==> config.mk <==
export PLATFORM = asap7
export DESIGN_NAME = dac_write_control_flat
export DESIGN_NICKNAME = d
export VERILOG_FILES = /design/src/rtl/dac_ctrl_pkg.sv /design/src/rtl/dac_write_control_if.sv /design/src/rtl/dac_sample_fifo.sv /design/src/rtl/dac_write_control.sv /design/src/flat_wrapper.sv
export SDC_FILE = /design/constraint.sdc
export NUM_CORES = 1
export LEC_CHECK = 0
export BUFFER_PORTS_ARGS = -buffer_cell BUFx3_ASAP7_75t_R
export CELL_PAD_IN_SITES_DETAIL_PLACEMENT = 0
export CELL_PAD_IN_SITES_GLOBAL_PLACEMENT = 1
export CORE_MARGIN = 1
export CORE_UTILIZATION = 38
export CORNER = WC
export CTS_CLUSTER_DIAMETER = 20
export DETAILED_ROUTE_END_ITERATION = 10
export PLACE_DENSITY = 0.69
export REMOVE_ABC_BUFFERS = 1
export SETUP_SLACK_MARGIN = 50.0
export SLEW_MARGIN = 20
export SYNTH_ARGS = -nofsm -noshare
export SYNTH_HDL_FRONTEND = slang
export SYNTH_SLANG_ARGS = --single-unit
==> constraint.sdc <==
# times in ps, capacitances in fF
create_clock -name clk_100M -period 646 [get_ports clk_100M]
set_clock_uncertainty 15 [all_clocks]
set_input_delay 129.2 -clock clk_100M [delete_from_list [all_inputs] [get_ports clk_100M]]
set_output_delay 129.2 -clock clk_100M [all_outputs]
set_load 1 [all_outputs]
==> src/rtl/dac_ctrl_pkg.sv <==
// Shared types and constants for the parallel DAC write path: FSM encoding,
// pin idle levels and the default strobe timing.
package dac_ctrl_pkg;

  localparam int SAMPLE_W = 8;

  typedef enum logic [2:0] {
    ST_IDLE,
    ST_SETUP,
    ST_STROBE,
    ST_HOLD,
    ST_LOAD
  } dac_state_t;

  localparam logic                PIN_IDLE   = 1'b1;
  localparam logic                PIN_ACTIVE = 1'b0;
  localparam logic [SAMPLE_W-1:0] DATA_IDLE  = '0;

  localparam int DEF_SETUP_CYCLES  = 1;
  localparam int DEF_WR_LOW_CYCLES = 3;
  localparam int DEF_HOLD_CYCLES   = 1;
  localparam int DEF_LDAC_CYCLES   = 2;

  function automatic int write_cycles(input int setup, input int wr_low,
                                      input int hold, input int ldac);
    return setup + wr_low + hold + ldac;
  endfunction

  localparam int WRITE_CYCLES = write_cycles(DEF_SETUP_CYCLES, DEF_WR_LOW_CYCLES,
                                             DEF_HOLD_CYCLES, DEF_LDAC_CYCLES);

endpackage

==> src/rtl/dac_write_control_if.sv <==
// Sample stream into the DAC writer: valid/ready handshake with 8-bit data.
interface dac_write_control_if;
  import dac_ctrl_pkg::*;

  logic                sample_valid;
  logic [SAMPLE_W-1:0] sample_data;
  logic                sample_ready;

  modport master (output sample_valid, output sample_data, input sample_ready);
  modport slave  (input sample_valid, input sample_data, output sample_ready);

endinterface

==> src/rtl/dac_sample_fifo.sv <==
// Small synchronous sample FIFO; head is visible combinationally, pop consumes it.
// Push when full and pop when empty are ignored.
module dac_sample_fifo #(
  parameter int DEPTH = 4,
  parameter int WIDTH = 8
) (
  input  logic             clk_100M,
  input  logic             reset,
  input  logic             push,
  input  logic [WIDTH-1:0] push_data,
  input  logic             pop,
  output logic             full,
  output logic             empty,
  output logic [WIDTH-1:0] head
);

  localparam int PW = (DEPTH > 1) ? $clog2(DEPTH) : 1;
  localparam int CW = $clog2(DEPTH + 1);

  logic [WIDTH-1:0] mem [DEPTH];
  logic [PW-1:0]    wr_ptr;
  logic [PW-1:0]    rd_ptr;
  logic [CW-1:0]    count;
  logic             do_push;
  logic             do_pop;

  assign full    = (count == CW'(DEPTH));
  assign empty   = (count == '0);
  assign do_push = push && !full;
  assign do_pop  = pop && !empty;
  assign head    = mem[rd_ptr];

  always_ff @(posedge clk_100M) begin
    if (reset) begin
      wr_ptr <= '0;
      rd_ptr <= '0;
      count  <= '0;
    end else begin
      if (do_push) wr_ptr <= wr_ptr + 1'b1;
      if (do_pop)  rd_ptr <= rd_ptr + 1'b1;
      case ({do_push, do_pop})
        2'b10:   count <= count + 1'b1;
        2'b01:   count <= count - 1'b1;
        default: count <= count;
      endcase
    end
  end

  // Storage needs no reset: nothing is read until the count says it was written.
  always_ff @(posedge clk_100M) begin
    if (do_push) mem[wr_ptr] <= push_data;
  end

endmodule

==> src/rtl/dac_write_control.sv <==
// Paced writer for an 8-bit parallel DAC: one CS/WR write plus LDAC update per period.
// Optional saturating underrun counter when DAC_UNDERRUN_CNT_EN is defined.
module dac_write_control
  import dac_ctrl_pkg::*;
#(
  parameter int UPDATE_PERIOD = 100,
  parameter int FIFO_DEPTH    = 4,
  parameter int SETUP_CYCLES  = DEF_SETUP_CYCLES,
  parameter int WR_LOW_CYCLES = DEF_WR_LOW_CYCLES,
  parameter int HOLD_CYCLES   = DEF_HOLD_CYCLES,
  parameter int LDAC_CYCLES   = DEF_LDAC_CYCLES
) (
  input  logic                clk_100M,
  input  logic                reset,
  input  logic                DAC_ready,
  dac_write_control_if.slave  smp,
  output logic [SAMPLE_W-1:0] DAC_Data,
  output logic                CS,
  output logic                WR,
  output logic                LDAC,
  output logic                underrun
`ifdef DAC_UNDERRUN_CNT_EN
  ,
  output logic [15:0]         underrun_count
`endif
);

  localparam int PCW       = (UPDATE_PERIOD > 1) ? $clog2(UPDATE_PERIOD) : 1;
  localparam int SCW       = 8;
  localparam int WR_CYCLES = write_cycles(SETUP_CYCLES, WR_LOW_CYCLES, HOLD_CYCLES, LDAC_CYCLES);

  logic [PCW-1:0]      period_cnt;
  logic                tick;
  dac_state_t          state;
  logic [SCW-1:0]      step_cnt;
  logic                fifo_full;
  logic                fifo_empty;
  logic [SAMPLE_W-1:0] fifo_head;
  logic                push;
  logic                pop;

  assign push             = smp.sample_valid && !fifo_full;
  assign smp.sample_ready = !fifo_full;
  assign tick             = (period_cnt == '0) && DAC_ready;
  assign pop              = tick && (state == ST_IDLE) && !fifo_empty;

  dac_sample_fifo #(
    .DEPTH (FIFO_DEPTH),
    .WIDTH (SAMPLE_W)
  ) u_fifo (
    .clk_100M  (clk_100M),
    .reset     (reset),
    .push      (push),
    .push_data (smp.sample_data),
    .pop       (pop),
    .full      (fifo_full),
    .empty     (fifo_empty),
    .head      (fifo_head)
  );

  // Parked at zero while the DAC is down, so the first tick lands right after it comes up.
  always_ff @(posedge clk_100M) begin
    if (reset || !DAC_ready) begin
      period_cnt <= '0;
    end else if (period_cnt == PCW'(UPDATE_PERIOD - 1)) begin
      period_cnt <= '0;
    end else begin
      period_cnt <= period_cnt + 1'b1;
    end
  end

  always_ff @(posedge clk_100M) begin
    if (reset) begin
      state    <= ST_IDLE;
      step_cnt <= '0;
      DAC_Data <= DATA_IDLE;
      CS       <= PIN_IDLE;
      WR       <= PIN_IDLE;
      LDAC     <= PIN_IDLE;
      underrun <= 1'b0;
    end else begin
      underrun <= tick && fifo_empty;
      case (state)
        ST_IDLE: begin
          if (pop) begin
            DAC_Data <= fifo_head;
            CS       <= PIN_ACTIVE;
            step_cnt <= SCW'(SETUP_CYCLES - 1);
            state    <= ST_SETUP;
          end
        end
        ST_SETUP: begin
          if (step_cnt == '0) begin
            WR       <= PIN_ACTIVE;
            step_cnt <= SCW'(WR_LOW_CYCLES - 1);
            state    <= ST_STROBE;
          end else begin
            step_cnt <= step_cnt - 1'b1;
          end
        end
        ST_STROBE: begin
          if (step_cnt == '0) begin
            WR       <= PIN_IDLE;
            step_cnt <= SCW'(HOLD_CYCLES - 1);
            state    <= ST_HOLD;
          end else begin
            step_cnt <= step_cnt - 1'b1;
          end
        end
        ST_HOLD: begin
          if (step_cnt == '0) begin
            CS       <= PIN_IDLE;
            LDAC     <= PIN_ACTIVE;
            step_cnt <= SCW'(LDAC_CYCLES - 1);
            state    <= ST_LOAD;
          end else begin
            step_cnt <= step_cnt - 1'b1;
          end
        end
        ST_LOAD: begin
          if (step_cnt == '0) begin
            LDAC  <= PIN_IDLE;
            state <= ST_IDLE;
          end else begin
            step_cnt <= step_cnt - 1'b1;
          end
        end
        default: begin
          CS    <= PIN_IDLE;
          WR    <= PIN_IDLE;
          LDAC  <= PIN_IDLE;
          state <= ST_IDLE;
        end
      endcase
    end
  end

`ifdef DAC_UNDERRUN_CNT_EN
  always_ff @(posedge clk_100M) begin
    if (reset) begin
      underrun_count <= '0;
    end else if (tick && fifo_empty && (underrun_count != 16'hFFFF)) begin
      underrun_count <= underrun_count + 16'd1;
    end
  end
`endif

  // A full write must always fit inside one period, so ticks only ever see IDLE.
  always @(posedge clk_100M) begin
    if (!reset) begin
      assert (UPDATE_PERIOD >= WR_CYCLES + 2);
      assert (!(tick && (state != ST_IDLE)));
    end
  end

endmodule
==> src/flat_wrapper.sv <==
// flat-port wrapper written by rule: the top's interface ports become plain ports
module dac_write_control_flat import dac_ctrl_pkg::*;
#(
  parameter int UPDATE_PERIOD = 100,
  parameter int FIFO_DEPTH    = 4,
  parameter int SETUP_CYCLES  = DEF_SETUP_CYCLES,
  parameter int WR_LOW_CYCLES = DEF_WR_LOW_CYCLES,
  parameter int HOLD_CYCLES   = DEF_HOLD_CYCLES,
  parameter int LDAC_CYCLES   = DEF_LDAC_CYCLES
)
  (clk_100M, reset, DAC_ready, DAC_Data, CS, WR, LDAC, underrun, smp_sample_valid, smp_sample_data, smp_sample_ready);
  dac_write_control_if smp_i ();
  input  logic clk_100M;
  input  logic reset;
  input  logic DAC_ready;
  output logic [SAMPLE_W-1:0] DAC_Data;
  output logic CS;
  output logic WR;
  output logic LDAC;
  output logic underrun;
  input wire logic [$bits(smp_i.sample_valid)-1:0] smp_sample_valid;
  input wire logic [$bits(smp_i.sample_data)-1:0] smp_sample_data;
  output wire logic [$bits(smp_i.sample_ready)-1:0] smp_sample_ready;
  assign smp_i.sample_valid = smp_sample_valid;
  assign smp_i.sample_data = smp_sample_data;
  assign smp_sample_ready = smp_i.sample_ready;
  dac_write_control #(.UPDATE_PERIOD(UPDATE_PERIOD), .FIFO_DEPTH(FIFO_DEPTH), .SETUP_CYCLES(SETUP_CYCLES), .WR_LOW_CYCLES(WR_LOW_CYCLES), .HOLD_CYCLES(HOLD_CYCLES), .LDAC_CYCLES(LDAC_CYCLES)) u_core (.clk_100M(clk_100M), .reset(reset), .DAC_ready(DAC_ready), .smp(smp_i), .DAC_Data(DAC_Data), .CS(CS), .WR(WR), .LDAC(LDAC), .underrun(underrun));
endmodule
==> asap7_excerpts/config.mk <==
# From asap7/config.mk (excerpt)
# A value set with ?= is a default, which the design's own settings replace.
export DONT_USE_CELLS          = *x1p*_ASAP7* *xp*_ASAP7*
export DONT_USE_CELLS          += SDF* ICG*
export PLACE_DENSITY ?= 0.60
export MIN_ROUTING_LAYER       ?= M2
export MIN_CLK_ROUTING_LAYER   ?= M4
export MAX_ROUTING_LAYER       ?= M7
==> asap7_excerpts/tech.lef <==
# From asap7/lef/asap7_tech_1x_201209.lef (excerpt)
LAYER M2
  TYPE ROUTING ;
  DIRECTION HORIZONTAL ;
  WIDTH 0.018 ;
  PITCH 0.045 0.036 ;
END M2
LAYER M3
  TYPE ROUTING ;
  DIRECTION VERTICAL ;
  PITCH 0.036 ;
  WIDTH 0.018 ;
END M3
LAYER M4
  TYPE ROUTING ;
  DIRECTION HORIZONTAL ;
  PITCH 0.048 ;
  WIDTH 0.024 ;
END M4
LAYER M5
  TYPE ROUTING ;
  DIRECTION VERTICAL ;
  PITCH 0.048 ;
  WIDTH 0.024 ;
END M5
LAYER M6
  TYPE ROUTING ;
  DIRECTION HORIZONTAL ;
  PITCH 0.064 ;
  WIDTH 0.032 ;
END M6
LAYER M7
  TYPE ROUTING ;
  DIRECTION VERTICAL ;
  PITCH 0.064 ;
  WIDTH 0.032 ;
  TYPE ROUTING ;
  DIRECTION VERTICAL ;
END M7
# From asap7/lef/asap7sc7p5t_28_R_1x_220121a.lef (excerpt)
SITE asap7sc7p5t
  CLASS CORE ;
  SIZE 0.054 BY 0.270 ;
END asap7sc7p5t
==> asap7_excerpts/setRC.tcl <==
# From asap7/setRC.tcl (excerpt)
# kohm/um and fF/um, for estimates until the routed wires are extracted.
set_layer_rc -layer M2 -resistance 4.62311E-02 -capacitance 1.84542E-01
set_layer_rc -layer M3 -resistance 3.63251E-02 -capacitance 1.53955E-01
set_layer_rc -layer M4 -resistance 2.03083E-02 -capacitance 1.89434E-01
set_layer_rc -layer M5 -resistance 1.93005E-02 -capacitance 1.71593E-01
set_layer_rc -layer M6 -resistance 1.18619E-02 -capacitance 1.76146E-01
set_layer_rc -layer M7 -resistance 1.25311E-02 -capacitance 1.47030E-01
set_wire_rc -signal -resistance 3.23151E-02 -capacitance 1.73323E-01
set_wire_rc -clock -resistance 5.13971E-02 -capacitance 1.44549E-01
==> asap7_excerpts/cells.lib <==
/* Excerpt of the cell library that the flow read, with its values unchanged. Cells: for some kinds
   of gate, the type with the most instances after synthesis of the first run. It also covers part
   of the worst setup path after layout of the first run. Some of that path's arcs have their delay
   table, with only the index points near the path's slews and loads. Further tables are examples,
   with their first few index points only. Units and nominal conditions, the same in each file, are
   given once. Other cells, attributes and tables are omitted. */
/* asap7/lib/NLDM/asap7sc7p5t_AO_RVT_SS_nldm_211120.lib.gz */
library (asap7sc7p5t_AO_RVT_SS_nldm_211120) {
  delay_model : table_lookup;
  capacitive_load_unit (1,ff);
  leakage_power_unit : "1pW";
  time_unit : "1ps";
  voltage_unit : "1V";
  input_threshold_pct_fall : 50;
  input_threshold_pct_rise : 50;
  nom_temperature : 100;
  nom_voltage : 0.63;
  output_threshold_pct_fall : 50;
  output_threshold_pct_rise : 50;
  slew_lower_threshold_pct_fall : 10;
  slew_lower_threshold_pct_rise : 10;
  slew_upper_threshold_pct_fall : 90;
  slew_upper_threshold_pct_rise : 90;
  operating_conditions (PVT_0P63V_100C) {
    process : 1;
    temperature : 100;
    voltage : 0.63;
  }
  lu_table_template (delay_template_7x7_x1) {
    variable_1 : input_net_transition;
    variable_2 : total_output_net_capacitance;
  }
  power_lut_template (power_template_7x7_x1) {
    variable_1 : input_transition_time;
    variable_2 : total_output_net_capacitance;
  }
  cell (AO21x1_ASAP7_75t_R) {
    area : 0.08748;
    leakage_power () {
      value : 1595.57;
    }
    pin (Y) {
      direction : output;
      function : "(A1 * A2) + (B)";
      max_capacitance : 46.08;
      internal_power () {
        related_pin : "B";
        when : "(!A1 * !A2)";
        rise_power (power_template_7x7_x1) {
          index_1 ("5, 10, 20");
          index_2 ("0.72, 1.44, 2.88");
          values ( \
            "0.0825674, 0.085276, 0.087346", \
            "0.0801757, 0.0829891, 0.0852547", \
            "0.0757783, 0.0782676, 0.0810863" \
          );
        }
      }
    }
    pin (A1) {
      direction : input;
      capacitance : 0.514506;
    }
    pin (A2) {
      direction : input;
      capacitance : 0.528252;
    }
    pin (B) {
      direction : input;
      capacitance : 0.529141;
    }
  }
  cell (AOI21x1_ASAP7_75t_R) {
    area : 0.11664;
    pin (Y) {
      direction : output;
      function : "(!A1 * !B) + (!A2 * !B)";
      max_capacitance : 23.04;
      timing () {
        related_pin : "A1";
        timing_sense : negative_unate;
        timing_type : combinational;
        cell_rise (delay_template_7x7_x1) {
          index_1 ("20, 40");
          index_2 ("0.36, 0.72");
          values ( \
            "15.4834, 18.0804", \
            "18.338, 21.5428" \
          );
        }
      }
    }
    pin (A1) {
      direction : input;
      capacitance : 1.02945;
    }
    pin (A2) {
      direction : input;
      capacitance : 0.885352;
    }
    pin (B) {
      direction : input;
      capacitance : 1.06635;
    }
  }
}
/* asap7/lib/NLDM/asap7sc7p5t_INVBUF_RVT_SS_nldm_220122.lib.gz */
library (asap7sc7p5t_INVBUF_RVT_SS_nldm_211120) {
  cell (INVx1_ASAP7_75t_R) {
    area : 0.04374;
    leakage_power () {
      value : 707.158;
    }
    pin (Y) {
      direction : output;
      function : "!A";
      max_capacitance : 46.08;
    }
    pin (A) {
      direction : input;
      capacitance : 0.578766;
    }
  }
}
/* asap7/lib/NLDM/asap7sc7p5t_SEQ_RVT_SS_nldm_220123.lib */
library (asap7sc7p5t_SEQ_RVT_SS_nldm_220123) {
  lu_table_template (delay_template_7x7) {
    variable_1 : input_net_transition;
    variable_2 : total_output_net_capacitance;
  }
  power_lut_template (passive_power_template_7x1) {
    variable_1 : input_transition_time;
  }
  cell (DFFHQNx1_ASAP7_75t_R) {
    area : 0.2916;
    leakage_power () {
      value : 3148.24;
    }
    pin (QN) {
      direction : output;
      function : "IQN";
      max_capacitance : 46.08;
      timing () {
        related_pin : "CLK";
        timing_sense : non_unate;
        timing_type : rising_edge;
        cell_rise (delay_template_7x7) {
          index_1 ("20, 40");
          index_2 ("5.76, 11.52, 23.04");
          values ( \
            "115.641, 153.635, 227.579", \
            "122.435, 160.434, 234.392" \
          );
        }
      }
    }
    pin (CLK) {
      direction : input;
      capacitance : 0.446638;
      internal_power () {
        when : "(!D * !QN)";
        fall_power (passive_power_template_7x1) {
          index_1 ("5, 10");
          values ( \
            "0.451302, 0.449199" \
          );
        }
      }
    }
    pin (D) {
      direction : input;
      capacitance : 0.524726;
    }
    ff (IQN,IQNN) {
      clocked_on : "CLK";
      next_state : "!D";
    }
  }
}
/* asap7/lib/NLDM/asap7sc7p5t_SIMPLE_RVT_SS_nldm_211120.lib.gz */
library (asap7sc7p5t_SIMPLE_RVT_SS_nldm_211120) {
  lu_table_template (delay_template_7x7_x1) {
    variable_1 : input_net_transition;
    variable_2 : total_output_net_capacitance;
  }
  cell (AND4x1_ASAP7_75t_R) {
    area : 0.10206;
    pin (Y) {
      direction : output;
      function : "(A * B * C * D)";
      max_capacitance : 46.08;
      timing () {
        related_pin : "D";
        timing_sense : positive_unate;
        timing_type : combinational;
        cell_rise (delay_template_7x7_x1) {
          index_1 ("20, 40");
          index_2 ("5.76, 11.52");
          values ( \
            "83.499, 120.806", \
            "86.797, 124.097" \
          );
        }
      }
    }
    pin (A) {
      direction : input;
      capacitance : 0.553061;
    }
    pin (B) {
      direction : input;
      capacitance : 0.510941;
    }
    pin (C) {
      direction : input;
      capacitance : 0.507309;
    }
    pin (D) {
      direction : input;
      capacitance : 0.526481;
    }
  }
  cell (OR3x1_ASAP7_75t_R) {
    area : 0.08748;
    pin (Y) {
      direction : output;
      function : "(A) + (B) + (C)";
      max_capacitance : 46.08;
      timing () {
        related_pin : "B";
        timing_sense : positive_unate;
        timing_type : combinational;
        cell_fall (delay_template_7x7_x1) {
          index_1 ("40, 80, 160");
          index_2 ("0.72, 1.44, 2.88");
          values ( \
            "49.9718, 55.5064, 64.4964", \
            "57.4705, 63.2275, 72.5394", \
            "68.266, 74.3146, 83.9435" \
          );
        }
      }
    }
    pin (A) {
      direction : input;
      capacitance : 0.549179;
    }
    pin (B) {
      direction : input;
      capacitance : 0.510903;
    }
    pin (C) {
      direction : input;
      capacitance : 0.511424;
    }
  }
}
Word-level counts from Yosys, hierarchy flattened

Memories as Yosys holds them, arrays and structs flattened. A register that Yosys moved wholly into a read port is not among the register bits.
Cells that the tools add are included.

Input port bits: 12
Bits in writable memories: 32
Logic and storage cells: 82
Memories kept: 1
Output and inout bits: 13
Register bits: 29

Memory list:

| name              | depth | width | read ports | clocked after memory_dff | wr ports | RTL line              | RTL |
|---|---|---|---|---|---|---|---|
| u_core.u_fifo.mem | 4     | 8     | 1          | 1                        | 1        | dac_sample_fifo.sv:20 | `logic [WIDTH-1:0] mem [DEPTH];` |

Add/subtract/negate cells: 6
Reduce and logical (&&, ||, !) cells: 27
Muxes and demuxes: 21
Bitwise gates (word level): 3
Equality and inequality tests: 14

Operator list:

| cell                | count |
|---|---|
| $mux 8              | 5 |
| $pmux 8 s5          | 1 |
| $mux 3              | 5 |
| $pmux 3 s5          | 1 |
| $reduce_and 3->1    | 4 |
| $pmux 1 s3          | 3 |
| $reduce_or 3->1     | 3 |
| $logic_not 8->1     | 1 |
| $ne 2x1->1 const B  | 4 |
| $sub 8x1->8 const B | 1 |
| $add 7x1->7 const B | 1 |
| $eq 7x7->1 const B  | 1 |
| $logic_and 1x1->1   | 7 |
| $logic_not 7->1     | 1 |
| $eq 3x2->1 const B  | 2 |
| $eq 3x3->1 const B  | 2 |
| $logic_not 3->1     | 2 |
| $pmux 3 s2          | 1 |
| $mux 1              | 5 |
| $reduce_and 5->1    | 1 |
| $reduce_bool 5->1   | 1 |
| $add 2x1->2 const B | 2 |
| $ne 2x2->1 const B  | 2 |
| $add 3x1->3 const B | 1 |
| other kinds (10)    | 14 |

Longest topological paths before layout

Gate-level depths: netlist of the first run.

Depth in word-level cells: 7
Mapped depth: 8
Gate-level depth less buffers: 5

Hierarchy

Synthesis of the first run repeated with hierarchy kept, for this count alone.

Cell total of the unflattened synthesis: 403
Area total of the unflattened synthesis: 51.511 sq um

Modules (own cells, without submodules):

| module            | cells each | seq. area each (sq um) | area each (sq um) | times used |
|---|---|---|---|---|
| dac_sample_fifo   | 227        | 11.956                 | 29.145            | 1 |
| dac_write_control | 176        | 8.748                  | 22.366            | 1 |

Worst setup path after synthesis of the first run

Ideal clock, no wire load.

Path type: input to register
From: input DAC_ready
To: register u_core.DAC_Data[0], read port of u_core.u_fifo.mem
Library setup time: 7.9 ps
Stages on the path: 6
Path buffers: 1
Data arrival time: 397.4 ps
Data required time: 623.1 ps
Slack: 225.7 ps
Path through: AND5x2 > AND3x2 > NAND2x2 > OR3x1 > OA211x2 > BUFx6f

Longest elaborated chain between the ends: 4

RTL lines:

| what                            | RTL line                | RTL |
|---|---|---|
| start: declaration              | flat_wrapper.sv:15      | `input logic DAC_ready;` |
| $logic_and 1x1->1               | dac_write_control.sv:44 | `assign tick = (period_cnt == '0) && DAC_ready;` |
| $logic_and 1x1->1 (2 in series) | dac_write_control.sv:45 | `assign pop = tick && (state == ST_IDLE) && !fifo_empty;` |
| $reduce_and 2->1 (no line)      | n/a                     |  |
| end: declaration                | dac_write_control.sv:17 | `output logic [SAMPLE_W-1:0] DAC_Data,` |

No other way between the ends.
A chain may end at the register's enable or synchronous reset.

Worst setup path in the final report of the first run

From: register u_core.state[0]
To: register u_core.u_fifo.count[1]

Longest elaborated chain between the ends: 6
Elaborated cells on any way between the ends: 8
Those cells by class: eq/ne (2); mux (1); reduce/logical (5)

RTL lines:

| what                                                   | RTL line                | RTL |
|---|---|---|
| start: declaration                                     | dac_write_control.sv:34 | `dac_state_t state;` |
| start signal: assignment                               | dac_write_control.sv:74 | `state <= ST_IDLE;` |
| start signal: assignment                               | dac_write_control.sv:89 | `state <= ST_SETUP;` |
| start signal: assignment                               | dac_write_control.sv:96 | `state <= ST_STROBE;` |
| $logic_not 3->1 (*)                                    | dac_write_control.sv:45 |  |
| $logic_and 1x1->1 (*) (2 in series)                    | dac_write_control.sv:45 |  |
| $logic_and 1x1->1 (*)                                  | dac_sample_fifo.sv:30   | `assign do_pop = pop && !empty;` |
| $eq 2x1->1 / $eq 2x2->1 (equally long branches)        | dac_sample_fifo.sv:41   | `case ({do_push, do_pop})` |
| $pmux 3 s2 / $reduce_bool 2->1 (equally long branches) | n/a                     |  |
| end signal: assignment                                 | dac_sample_fifo.sv:42   | `2'b10: count <= count + 1'b1;` |
| end signal: assignment                                 | dac_sample_fifo.sv:43   | `2'b01: count <= count - 1'b1;` |
| end signal: assignment                                 | dac_sample_fifo.sv:44   | `default: count <= count;` |
| end: declaration                                       | dac_sample_fifo.sv:23   | `logic [CW-1:0] count;` |

Mark *: on every way between the ends. The rest lies on a longest branch, timed or not.

Use of the excerpt's cells after synthesis of the first run

Cells by type:

| cell type        | count | area of all instances (sq um) |
|---|---|---|
| DFFHQNx1         | 69    | 20.120 |
| AO21x1           | 33    | 2.887 |
| INVx1            | 30    | 1.312 |
| OR3x1            | 17    | 1.487 |
| AOI21x1          | 5     | 0.583 |
| AND4x1           | 4     | 0.408 |
| other types (29) | 216   | 23.809 |
| all cells        | 374   | 50.607 |

Worst setup path after layout of the first run, arc by arc

Extracted parasitics: loads include the wires, and delays are computed at the effective capacitance, not at the whole load.

Path type: register to register
Launch clock arrival: 90.7 ps

Arc by arc:

| cell type | pins    | transitions | input wire delay (ps) | slew at the input (ps) | fanout | output load (fF) | cell delay (ps) | output arrival (ps) |
|---|---|---|---|---|---|---|---|---|
| DFFHQNx1  | CLK->QN | rise->rise  | 0.0                   | 32.3                   | 9      | 7.38             | 130.3           | 221.0 |
| AND3x2    | A->Y    | rise->rise  | 0.7                   | 123.0                  | 2      | 2.57             | 74.3            | 296.0 |
| AND4x1    | D->Y    | rise->rise  | 0.2                   | 33.4                   | 11     | 9.09             | 106.6           | 402.7 |
| NOR3x1    | B->Y    | rise->fall  | 1.1                   | 144.3                  | 2      | 1.68             | 57.4            | 461.2 |
| OR3x1     | B->Y    | fall->fall  | 0.1                   | 54.7                   | 1      | 1.10             | 55.6            | 517.0 |
| AOI21x1   | A1->Y   | fall->rise  | 0.1                   | 24.7                   | 1      | 0.59             | 17.9            | 534.9 |

Data arrival time: 535.0 ps
Data required time: 702.0 ps
Slack: 167.1 ps

==> impl_metrics.toml, run 1 <==
[logic_synthesis]
yosys.area.top_type_share = 0.398
syn_inst = 374
synth_area_leaders = "DFFHQNx1 (40%), AO21x1 (5.7%), OA211x2 (5.3%)"
ys_ff_latch = 69
synth_area_per_cell_um2 = 0.135
ys_warn_count = 1
yosys.area.top_type = "DFFHQNx1"
post_synth_num_cell_types = 35
synth_area_um2 = 50.6
yosysSeqAreaShare = 0.398

[cells_and_area]
seq_area_um2 = 20.1
mostFrequentLayoutCells = "DFFHQNx1 (69), AO21x1 (33), INVx1 (30)"
multi_input_area_um2 = 25.0
fin_cells = 471
drive_gt1_frac = 0.336
syn2layout_area_growth_pct = 6.71
diodes = 0
fillCellCount = 635
fin_nets = 394
mostFrequentLayoutCell = "DFFHQNx1"

[floorplanning]
rows = 42
io_pins = 25
start_util = 0.388
die_y_um = 13.5
die_x_um = 13.5
die_area_um2 = 183
core-area_um2 = 130

[cts]
h-tree-depth = 3
clock_sinks = 69
cts_inserted_buffers = 9
clk_latency_ps = 93
post_cts_resized = 0
cts_tree = "built"
postCtsSetupRepairBufs = 0
path_clk_slew_ps = 34
clock_path_buffers = 2
hold_buffers = 0
cts_root_buf = "BUFx4"

[worst_setup_path]
start_kind = "flop"
critPathArrivalTime_ps = 535
worstSetupEndpointType = "flop"
critPathKind = "flop to flop"
cp_slowest_cell = "DFFHQNx1"
cp.required_ps = 702
crit_fanout = 11
critical_path.max_stage_delay_ps = 130
crit_chain = "AND3x2, AND4x1, NOR3x1, OR3x1, AOI21x1"

[timing]
fmax_ghz = 2.09
fin_crit_ps = 479
timing.final.setup_violations = 0
hold_viol = 0
relSlewSlack = 0.271
worst_slew_pin_slew_ps = 233
post-route-period-util = 0.741
fin_tns_setup_ps = 0
maxSlewViolCount = 0
rsz0062_at_grt = "no"

[route]
dr.pass1.iters = 3
wl_m4_um = 36
drt-m2-wl_um = 362
vias = 3005
wire_per_inst_um = 1.69
drc_errors = 0
route.antenna.remaining_nets = 0
wl_m3_um = 369
drtIter0Drc = 44
wirelength_um = 797
via_per_inst = 6.38

[worst_hold_path]
hp-class = "input pin to flop"

[job]
maxCapViolations = 0

[power_and_ir_drop]
power_density_nw_per_um2 = 7710
p_leak_uw = 0.634
ir_drop_mv = 1.75

[placement]
numPortBuffers = 24
placed_cells = 453
dp_hpwl_um = 543
place.gp.congestion = 0.506

[grt]
grt_max_degree = 19
grt_pass1_wl_um = 1320
grt_use_total = 0.0573
gr-total-overflow = 0
grt_pass1_vias = 2856

[status]
status = "finished clean"
[metal layers]
layer,share of wire,track usage,vias up
M3,0.46,0.106,73
M2,0.45,0.133,1622
M7,0,0,-
M1,-,-,1273
M4,0.045,0.0172,37
M6,0,0,0
M5,0.034,0.0270,0
[registers in the layout, indices dropped and copies added (netlist names)]
register / cells
u_core.u_fifo.rd_ptr: 2
u_core.period_cnt: 7
u_core.DAC_Data: 8
u_core.LDAC: 1
u_core.state: 3
u_core.u_fifo.count: 3
u_core.step_cnt: 8
u_core.WR: 1
u_core.CS: 1
u_core.underrun: 1
u_core.u_fifo.wr_ptr: 2
u_core.u_fifo.mem: 32
[cells by family (layout without fill, tap and decap cells)]
logic type | count (synthesis) | count (layout) | share of synthesized area
XOR/XNOR | 11 | 11 | 0.0349
AO/OA/AOI/OAI | 98 | 98 | 0.216
buffers and inverters | 67 | 80 | 0.108
AND/OR/NAND/NOR | 129 | 129 | 0.243
flip-flops | 69 | 69 | 0.398
[per-stage QoR]
stage               hold WS, ps  setup WS, ps  instance area, um^2   util  power, uW
floorplan                  61.5           141                 46.5      -        315
global placement           64.4           152                 51.4  0.394        338
detailed placement         65.8           145                 51.7  0.396        341
CTS                        41.8           163                 53.7  0.412        419
global route               40.0           147                 54.0  0.414        432
finish                     42.7           167                 54.0  0.414        416
[worst max-delay path: cells and delay by family, from the launching register on]
| family | cells | cell delay (ps) |
|---|---|---|
| AO/OA/AOI/OAI | 1 | 18 |
| flip-flops | 1 | 130 |
| AND/OR/NAND/NOR | 4 | 294 |
[cell type report]
class | count | area share
clock inverters | 1 | 0.00135
multi-input cells | 238 | 0.463
well taps | 84 | 0.0454
inverters | 31 | 0.0254
clock buffers | 15 | 0.0367
flip-flops and latches | 69 | 0.373
repair buffers | 33 | 0.0553
[synth_stat cells, drive strengths merged]
cell,number
XOR2,6
AOI21,5
BUF,36
AOI211,8
OR2,3
OR3,17
OR5,1
AND5,2
XNOR2,5
DFFHQN,69
NOR3,2
OAI21,8
AO221,1
AO31,1
AO32,2
NOR2,27
NAND2,31
AOI221,1
AO21,33
OR4,1
AND4,5
OA211,23
INV,31
AND3,19
AND2,19
OA21,16
NAND3,2
[final timing paths]
check,startpoint,end,slack (ps),cells after the start
max,u_core.state[0],u_core.u_fifo.count[1],167,5
max reg2reg,u_core.state[0],u_core.u_fifo.count[1],167,5
min,reset,u_core.u_fifo.count[1],43,2
min reg2reg,u_core.step_cnt[7],u_core.step_cnt[7],65,1
[where the power goes]
group / internal [uW] / switching [uW] / leakage, uW
registers: 148 / 23.4 / 0.199
clock network: 45.0 / 35.3 / 0.0367
logic: 91.6 / 72.9 / 0.398
total: 284 / 132 / 0.634
(Power assumes the default switching activity.)
==> inputs of run 2 (changes only) <==
ABC_AREA = 1   (was not set)
PLACE_DENSITY = 0.7   (was 0.69)
clock period = 475 ps   (was 646 ps; I/O delays follow)
==> run 2 against run 1 <==
  * Register-to-register slack got worse by 110 ps
  * Clock-buffer cell count decreased by 3
  * First-iteration DRC count decreased by 18%
  * Core utilization increased by 2.4 points
  * Critical path depth increased by 4
==> impl_metrics.toml, run 2 <==
[floorplanning]
io_pins = 25
start_util = 0.388
core-area_um2 = 136
rows = 43
die_x_um = 13.8
die_y_um = 13.8
die_area_um2 = 190

[worst_setup_path]
critical_path.max_stage_delay_ps = 98
timing.rr.end = "u_core.step_cnt[5]"
crit_fanout = 6
r2r_setup_slack_ps = 54
timing.rr.start = "u_core.state[0]"
path_common_cell = "NAND2x2"
critPathKind = "flop to flop"
worstSetupEndpointType = "flop"
cp_slowest_cell = "DFFHQNx1"
crit_chain = "BUFx3, NAND2x2, INVx3, OR3x2, NAND2x2, NAND2x2, NOR2x1, NAND2x1, AOI21x1"
r2r_cells = 9
cp.required_ps = 529
critPathArrivalTime_ps = 475
start_kind = "flop"

[logic_synthesis]
synth_compound_area_frac = 0.246
ys_warn_count = 1
synth_xor_area_frac = 0.0213
yosys.area.top_type = "DFFHQNx1"
syn_inst = 405
yosysSeqAreaShare = 0.381
ys_ff_latch = 69
synth_area_um2 = 52.8
synth_common_cells = "DFFHQNx1 (69), NAND2x1 (53), AO21x1 (45), OA21x2 (42), INVx1 (35)"
synth_most_common_cell = "DFFHQNx1"
synth_comb_area_leader = "simple AND/OR/NAND/NOR gates"
synth-simple-area-share = 0.258
synth_area_leaders = "DFFHQNx1 (38%), NAND2x1 (8.8%), OA21x2 (8.1%)"
ys_async_sr_fraction = 0
post_synth_num_cell_types = 30
synth_area_per_cell_um2 = 0.130
synth_fa_ha_area_frac = 0
yosys.area.top_type_share = 0.381
synth_ff_type = "DFFHQNx1"

[cells_and_area]
postLayoutCoreUtil = 0.438
mostFrequentLayoutCells = "DFFHQNx1 (68), NAND2x1 (53), AO21x1 (45)"
fin_nets = 469
syn2layout_area_growth_pct = 13.0
top_regs = "u_core.u_fifo.mem (32), u_core.DAC_Data (8), u_core.step_cnt (8)"
mostFrequentLayoutCell = "DFFHQNx1"
drive_gt1_frac = 0.361
largest_register_ffs = 32
fillCellCount = 728
top_register = "u_core.u_fifo.mem"
design_area_um2 = 59.6
diodes = 0

[timing]
fin_tns_setup_ps = 0
rsz0062_at_grt = "yes"
relSlewSlack = 0.397
post-route-period-util = 0.886
layout_setup_ws_ps = 54.3
hold_viol = 0
timing.final.setup_violations = 0
worst_slew_pin_slew_ps = 193
fin_crit_ps = 421
maxSlewViolCount = 0
fmax_ghz = 2.38

[power_and_ir_drop]
power_uw = 660
p_leak_uw = 0.720
power_density_nw_per_um2 = 11100
ir_drop_mv = 2.66

[route]
wl_m4_um = 40
route.antenna.remaining_nets = 0
drc_errors = 0
dr.pass1.iters = 3
wl_m3_um = 455
vias = 3389
wirelength_um = 899
drt-m2-wl_um = 373
wire_per_inst_um = 1.64
drtIter0Drc = 36
via_per_inst = 6.18

[cts]
h-tree-depth = 3
clock_path_buffers = 2
path_clk_slew_ps = 37
cts_root_buf = "BUFx4"
cts_inserted_buffers = 9
clk_latency_ps = 93
cts_tree = "built"
clock_sinks = 69

[grt]
grt_util_m3 = 0.122
grt_max_degree = 18
busiest_layer = "M2"
grt_use_total = 0.0608
use_m2 = 0.130
grt_pass1_vias = 3288
m4_usage = 0.0176
grt_pass1_wl_um = 1490
gr-total-overflow = 0

[worst_hold_path]
whs_path_depth = 2
hp-class = "input pin to flop"
min_from = "smp_sample_data[1]"
min_to = "u_core.u_fifo.mem[2][1]"

[placement]
pre_cts_slack_ps = 27.7
place_area_um2 = 55.3
place.gp.congestion = 0.510
numPortBuffers = 24
dp_hpwl_um = 613

[status]
status = "finished clean"

[job]
maxCapViolations = 0
run 2: kinds of logic after synthesis:
family,Yosys count
and+or+nand+nor,140
AOI/OAI and AO/OA,127
DFF,69
buffers and inverters,62
xor gates and xnor gates,7
run 2: worst max-delay path by stage:
stage | end | start | slack (ps)
after global placement | u_core.step_cnt[3] | u_core.state[1] | 36
after floorplan | u_core.step_cnt[0] | u_core.state[0] | 21
after detailed placement | u_core.step_cnt[3] | u_core.state[1] | 28
after CTS | u_core.u_fifo.count[2] | u_core.state[0] | 42
after global routing | u_core.u_fifo.count[2] | u_core.state[0] | 37
final | u_core.step_cnt[5] | u_core.state[0] | 54
run 2: layout make-up:
type	instances	area, um^2	share of cell area
clock buffers	12	1.50	0.0252
clock inverters	4	0.350	0.00587
flip-flops and latches	69	20.1	0.338
repair buffers	60	4.94	0.0829
repair inverters	1	0.0729	0.00122
inverters	40	1.91	0.0320
well taps	86	2.51	0.0421
multi-input cells	276	28.2	0.473
run 2: per-layer routing:
metal | vias up | share of wire
M3 | 101 | 0.51
M1 | 1424 | -
M2 | 1833 | 0.41
M7 | - | 0
M5 | 0 | 0.033
M4 | 31 | 0.044
M6 | 0 | 0
run 2: report_power, final:
group          internal, uW  leakage, uW  switching, uW
logic                   158        0.483            167
clock network          49.8       0.0323           50.3
registers               207        0.205           27.8
run 2: timing repair:
item / CTS / global route
setup endpoints to repair: 18 / 10
setup buffers: 10 / 13
pin swaps: 2 / 8
gates cloned: 0 / 3
resized for setup: 2 / 9
hold endpoints to repair: 0 / 0
hold buffers: 0 / 0
run 2: metrics by stage:
step / cells / hold slack [ps]
6_report: 548 / 22.1
5_1_grt: 548 / 13.9
4_1_cts: 532 / 18.8
3_5_place_dp: 506 / 62.5
3_3_place_gp: 506 / 62.5
2_1_floorplan: 383 / 59.0
run 2: critical path, delay by kind of cell, from the launching register on:
kind	cells	cell delay [ps]
and+or+nand+nor	6	201
DFF	1	98
AOI/OAI and AO/OA	1	19
buffers and inverters	2	62
==> inputs of run 3 (changes only) <==
ABC_AREA = not set   (was 1)
PLACE_DENSITY = 0.77   (was 0.7)
clock period = 370 ps   (was 475 ps; I/O delays follow)
==> run 3 against run 2 <==
  * The flow now finishes with violations (setup timing)
  * Sequential power increased by 22%
  * Combinational power increased by 18%
  * Total power increased by 22%
  * Routed wire length increased by 0.78%
  * Setup slack got worse by 88 ps
  * Design area increased by 6.0%
  * Register-to-register slack got worse by 76 ps
  * Clock-buffer cell count decreased by 1
  * Core utilization increased by 4.6 points
  * Hold slack got worse by 13 ps
  * Global-route usage increased by 0.35 points
  * Non-clock buffer count increased by 60
  * Critical path type is now flop to output pin
  * Largest power group unchanged
  * Highest routed layer unchanged
==> impl_metrics.toml, run 3 (synthesis gave the netlist of run 1 again) <==
[cells_and_area]
top_regs = "u_core.u_fifo.mem (32), u_core.DAC_Data (8), u_core.step_cnt (8)"
fillCellCount = 662
top_register = "u_core.u_fifo.mem"
drive_gt1_frac = 0.484
mostFrequentLayoutCell = "DFFHQNx1"
fin_nets = 482
mostFrequentLayoutCells = "DFFHQNx1 (69), BUFx2 (56), BUFx3 (44)"
largest_register_ffs = 32
diodes = 0
syn2layout_area_growth_pct = 24.9
fin_cells = 559

[worst_setup_path]
worstSetupEndpointType = "output pin"
path_common_cell = "BUFx3"
cp_top_family = "buffers and inverters"
cp.required_ps = 281
critical_path.max_stage_delay_ps = 85
start_kind = "flop"
cp_slowest_cell = "DFFHQNx1"
crit_fanout = 2
crit_chain = "BUFx3, NAND2x2, BUFx3, OR2x2, BUFx3"
critPathArrivalTime_ps = 315
critPathKind = "flop to output pin"
cp.buffers_inverters = 3

[grt]
grt_pass1_vias = 3224
grt_pass1_wl_um = 1490
gr-total-overflow = 0
grt_max_degree = 28
grt_use_total = 0.0644

[status]
violations = "setup timing"
status = "finished with violations"

[cts]
clock_path_buffers = 2
path_clk_slew_ps = 37
cts_tree = "built"
clk_latency_ps = 93
h-tree-depth = 3
cts_inserted_buffers = 9
clock_sinks = 69
cts_root_buf = "BUFx4"

[timing]
maxSlewViolCount = 0
fmax_ghz = 2.48
post-route-period-util = 1.09
relSlewSlack = 0.751
layout_setup_ws_ps = -34.0
fin_crit_ps = 404
fin_hold_ws_ps = 9.47
hold_viol = 0
worst_slew_pin_slew_ps = 79.7
timing.final.setup_violations = 47
rsz0062_at_grt = "yes"

[power_and_ir_drop]
p_leak_uw = 0.855
ir_drop_mv = 3.27
power_density_nw_per_um2 = 12700

[placement]
numPortBuffers = 24
dp_hpwl_um = 583
placed_cells = 503
pre_cts_slack_ps = -23.5
place.gp.congestion = 0.522

[route]
dr.pass1.iters = 2
drtIter0Drc = 44
vias = 3398
drc_errors = 0
wirelength_um = 906
wire_per_inst_um = 1.62
route.antenna.remaining_nets = 0
via_per_inst = 6.08

[floorplanning]
rows = 42
die_y_um = 13.5
start_util = 0.388
io_pins = 25
die_x_um = 13.5
core-area_um2 = 130
die_area_um2 = 183

[job]
maxCapViolations = 0

[worst_hold_path]
hp-class = "input pin to flop"
-- run 3: worst paths after layout --
path                               start                  to  slack [ps]  depth (start not counted)
hold reg to reg       u_core.step_cnt[7]  u_core.step_cnt[7]          84                          2
hold / removal                     reset     u_core.state[2]           9                          3
setup / recovery  u_core.u_fifo.count[1]    smp_sample_ready         -34                          5
setup reg to reg  u_core.u_fifo.count[0]  u_core.step_cnt[7]         -22                          7
-- run 3: metal layers --
layer,GRT usage,wire (um),up-vias
M5,0.0152,15,0
M3,0.134,470,102
M4,0.0258,61,21
M6,0,0,0
M1,-,-,1450
M2,0.137,359,1825
M7,0,0,-
-- run 3: worst reg2reg max path, delay by kind of cell, from the launching register on --
kind / cells / stage delay [ps]
simple gates: 3 / 106
flops: 1 / 97
compound gates: 2 / 91
buf+inv: 2 / 78
-- run 3: stage by stage --
step	total power [uW]	TNS (ps)	area (um^2)	util
floorplan	549	-2938	46.5	-
finish	804	-435	63.2	0.484
global route	834	-1104	63.2	0.484
global placement	623	-220	55.9	0.428
detailed placement	626	-226	55.9	0.428
CTS	799	-351	61.8	0.474
-- run 3: where the power goes --
part           total [uW]  leakage, uW  switching, uW  internal [uW]
clock                 132       0.0342           68.2           64.2
combinational         385        0.621            163            221
sequential            287        0.199           29.3            257
-- run 3: final cells by class --
| class | count | area (um^2) | area share |
|---|---|---|---|
| multi-input combinational | 239 | 26.1 | 0.412 |
| sequential | 69 | 20.1 | 0.318 |
| timing repair buffer | 120 | 11.2 | 0.178 |
| tap | 84 | 2.45 | 0.0388 |
| clock buffer | 11 | 1.43 | 0.0226 |
| inverter | 31 | 1.40 | 0.0222 |
| clock inverter | 5 | 0.496 | 0.00784 |
-- run 3: what timing repair did --
item                       4_1_cts  5_1_grt
setup buffers                   15       12
hold buffers                     9        0
setup endpoints to repair       73       80
hold endpoints to repair        34        0
pin swaps                       22       10
resized for setup               42       11
gates cloned                     4        0
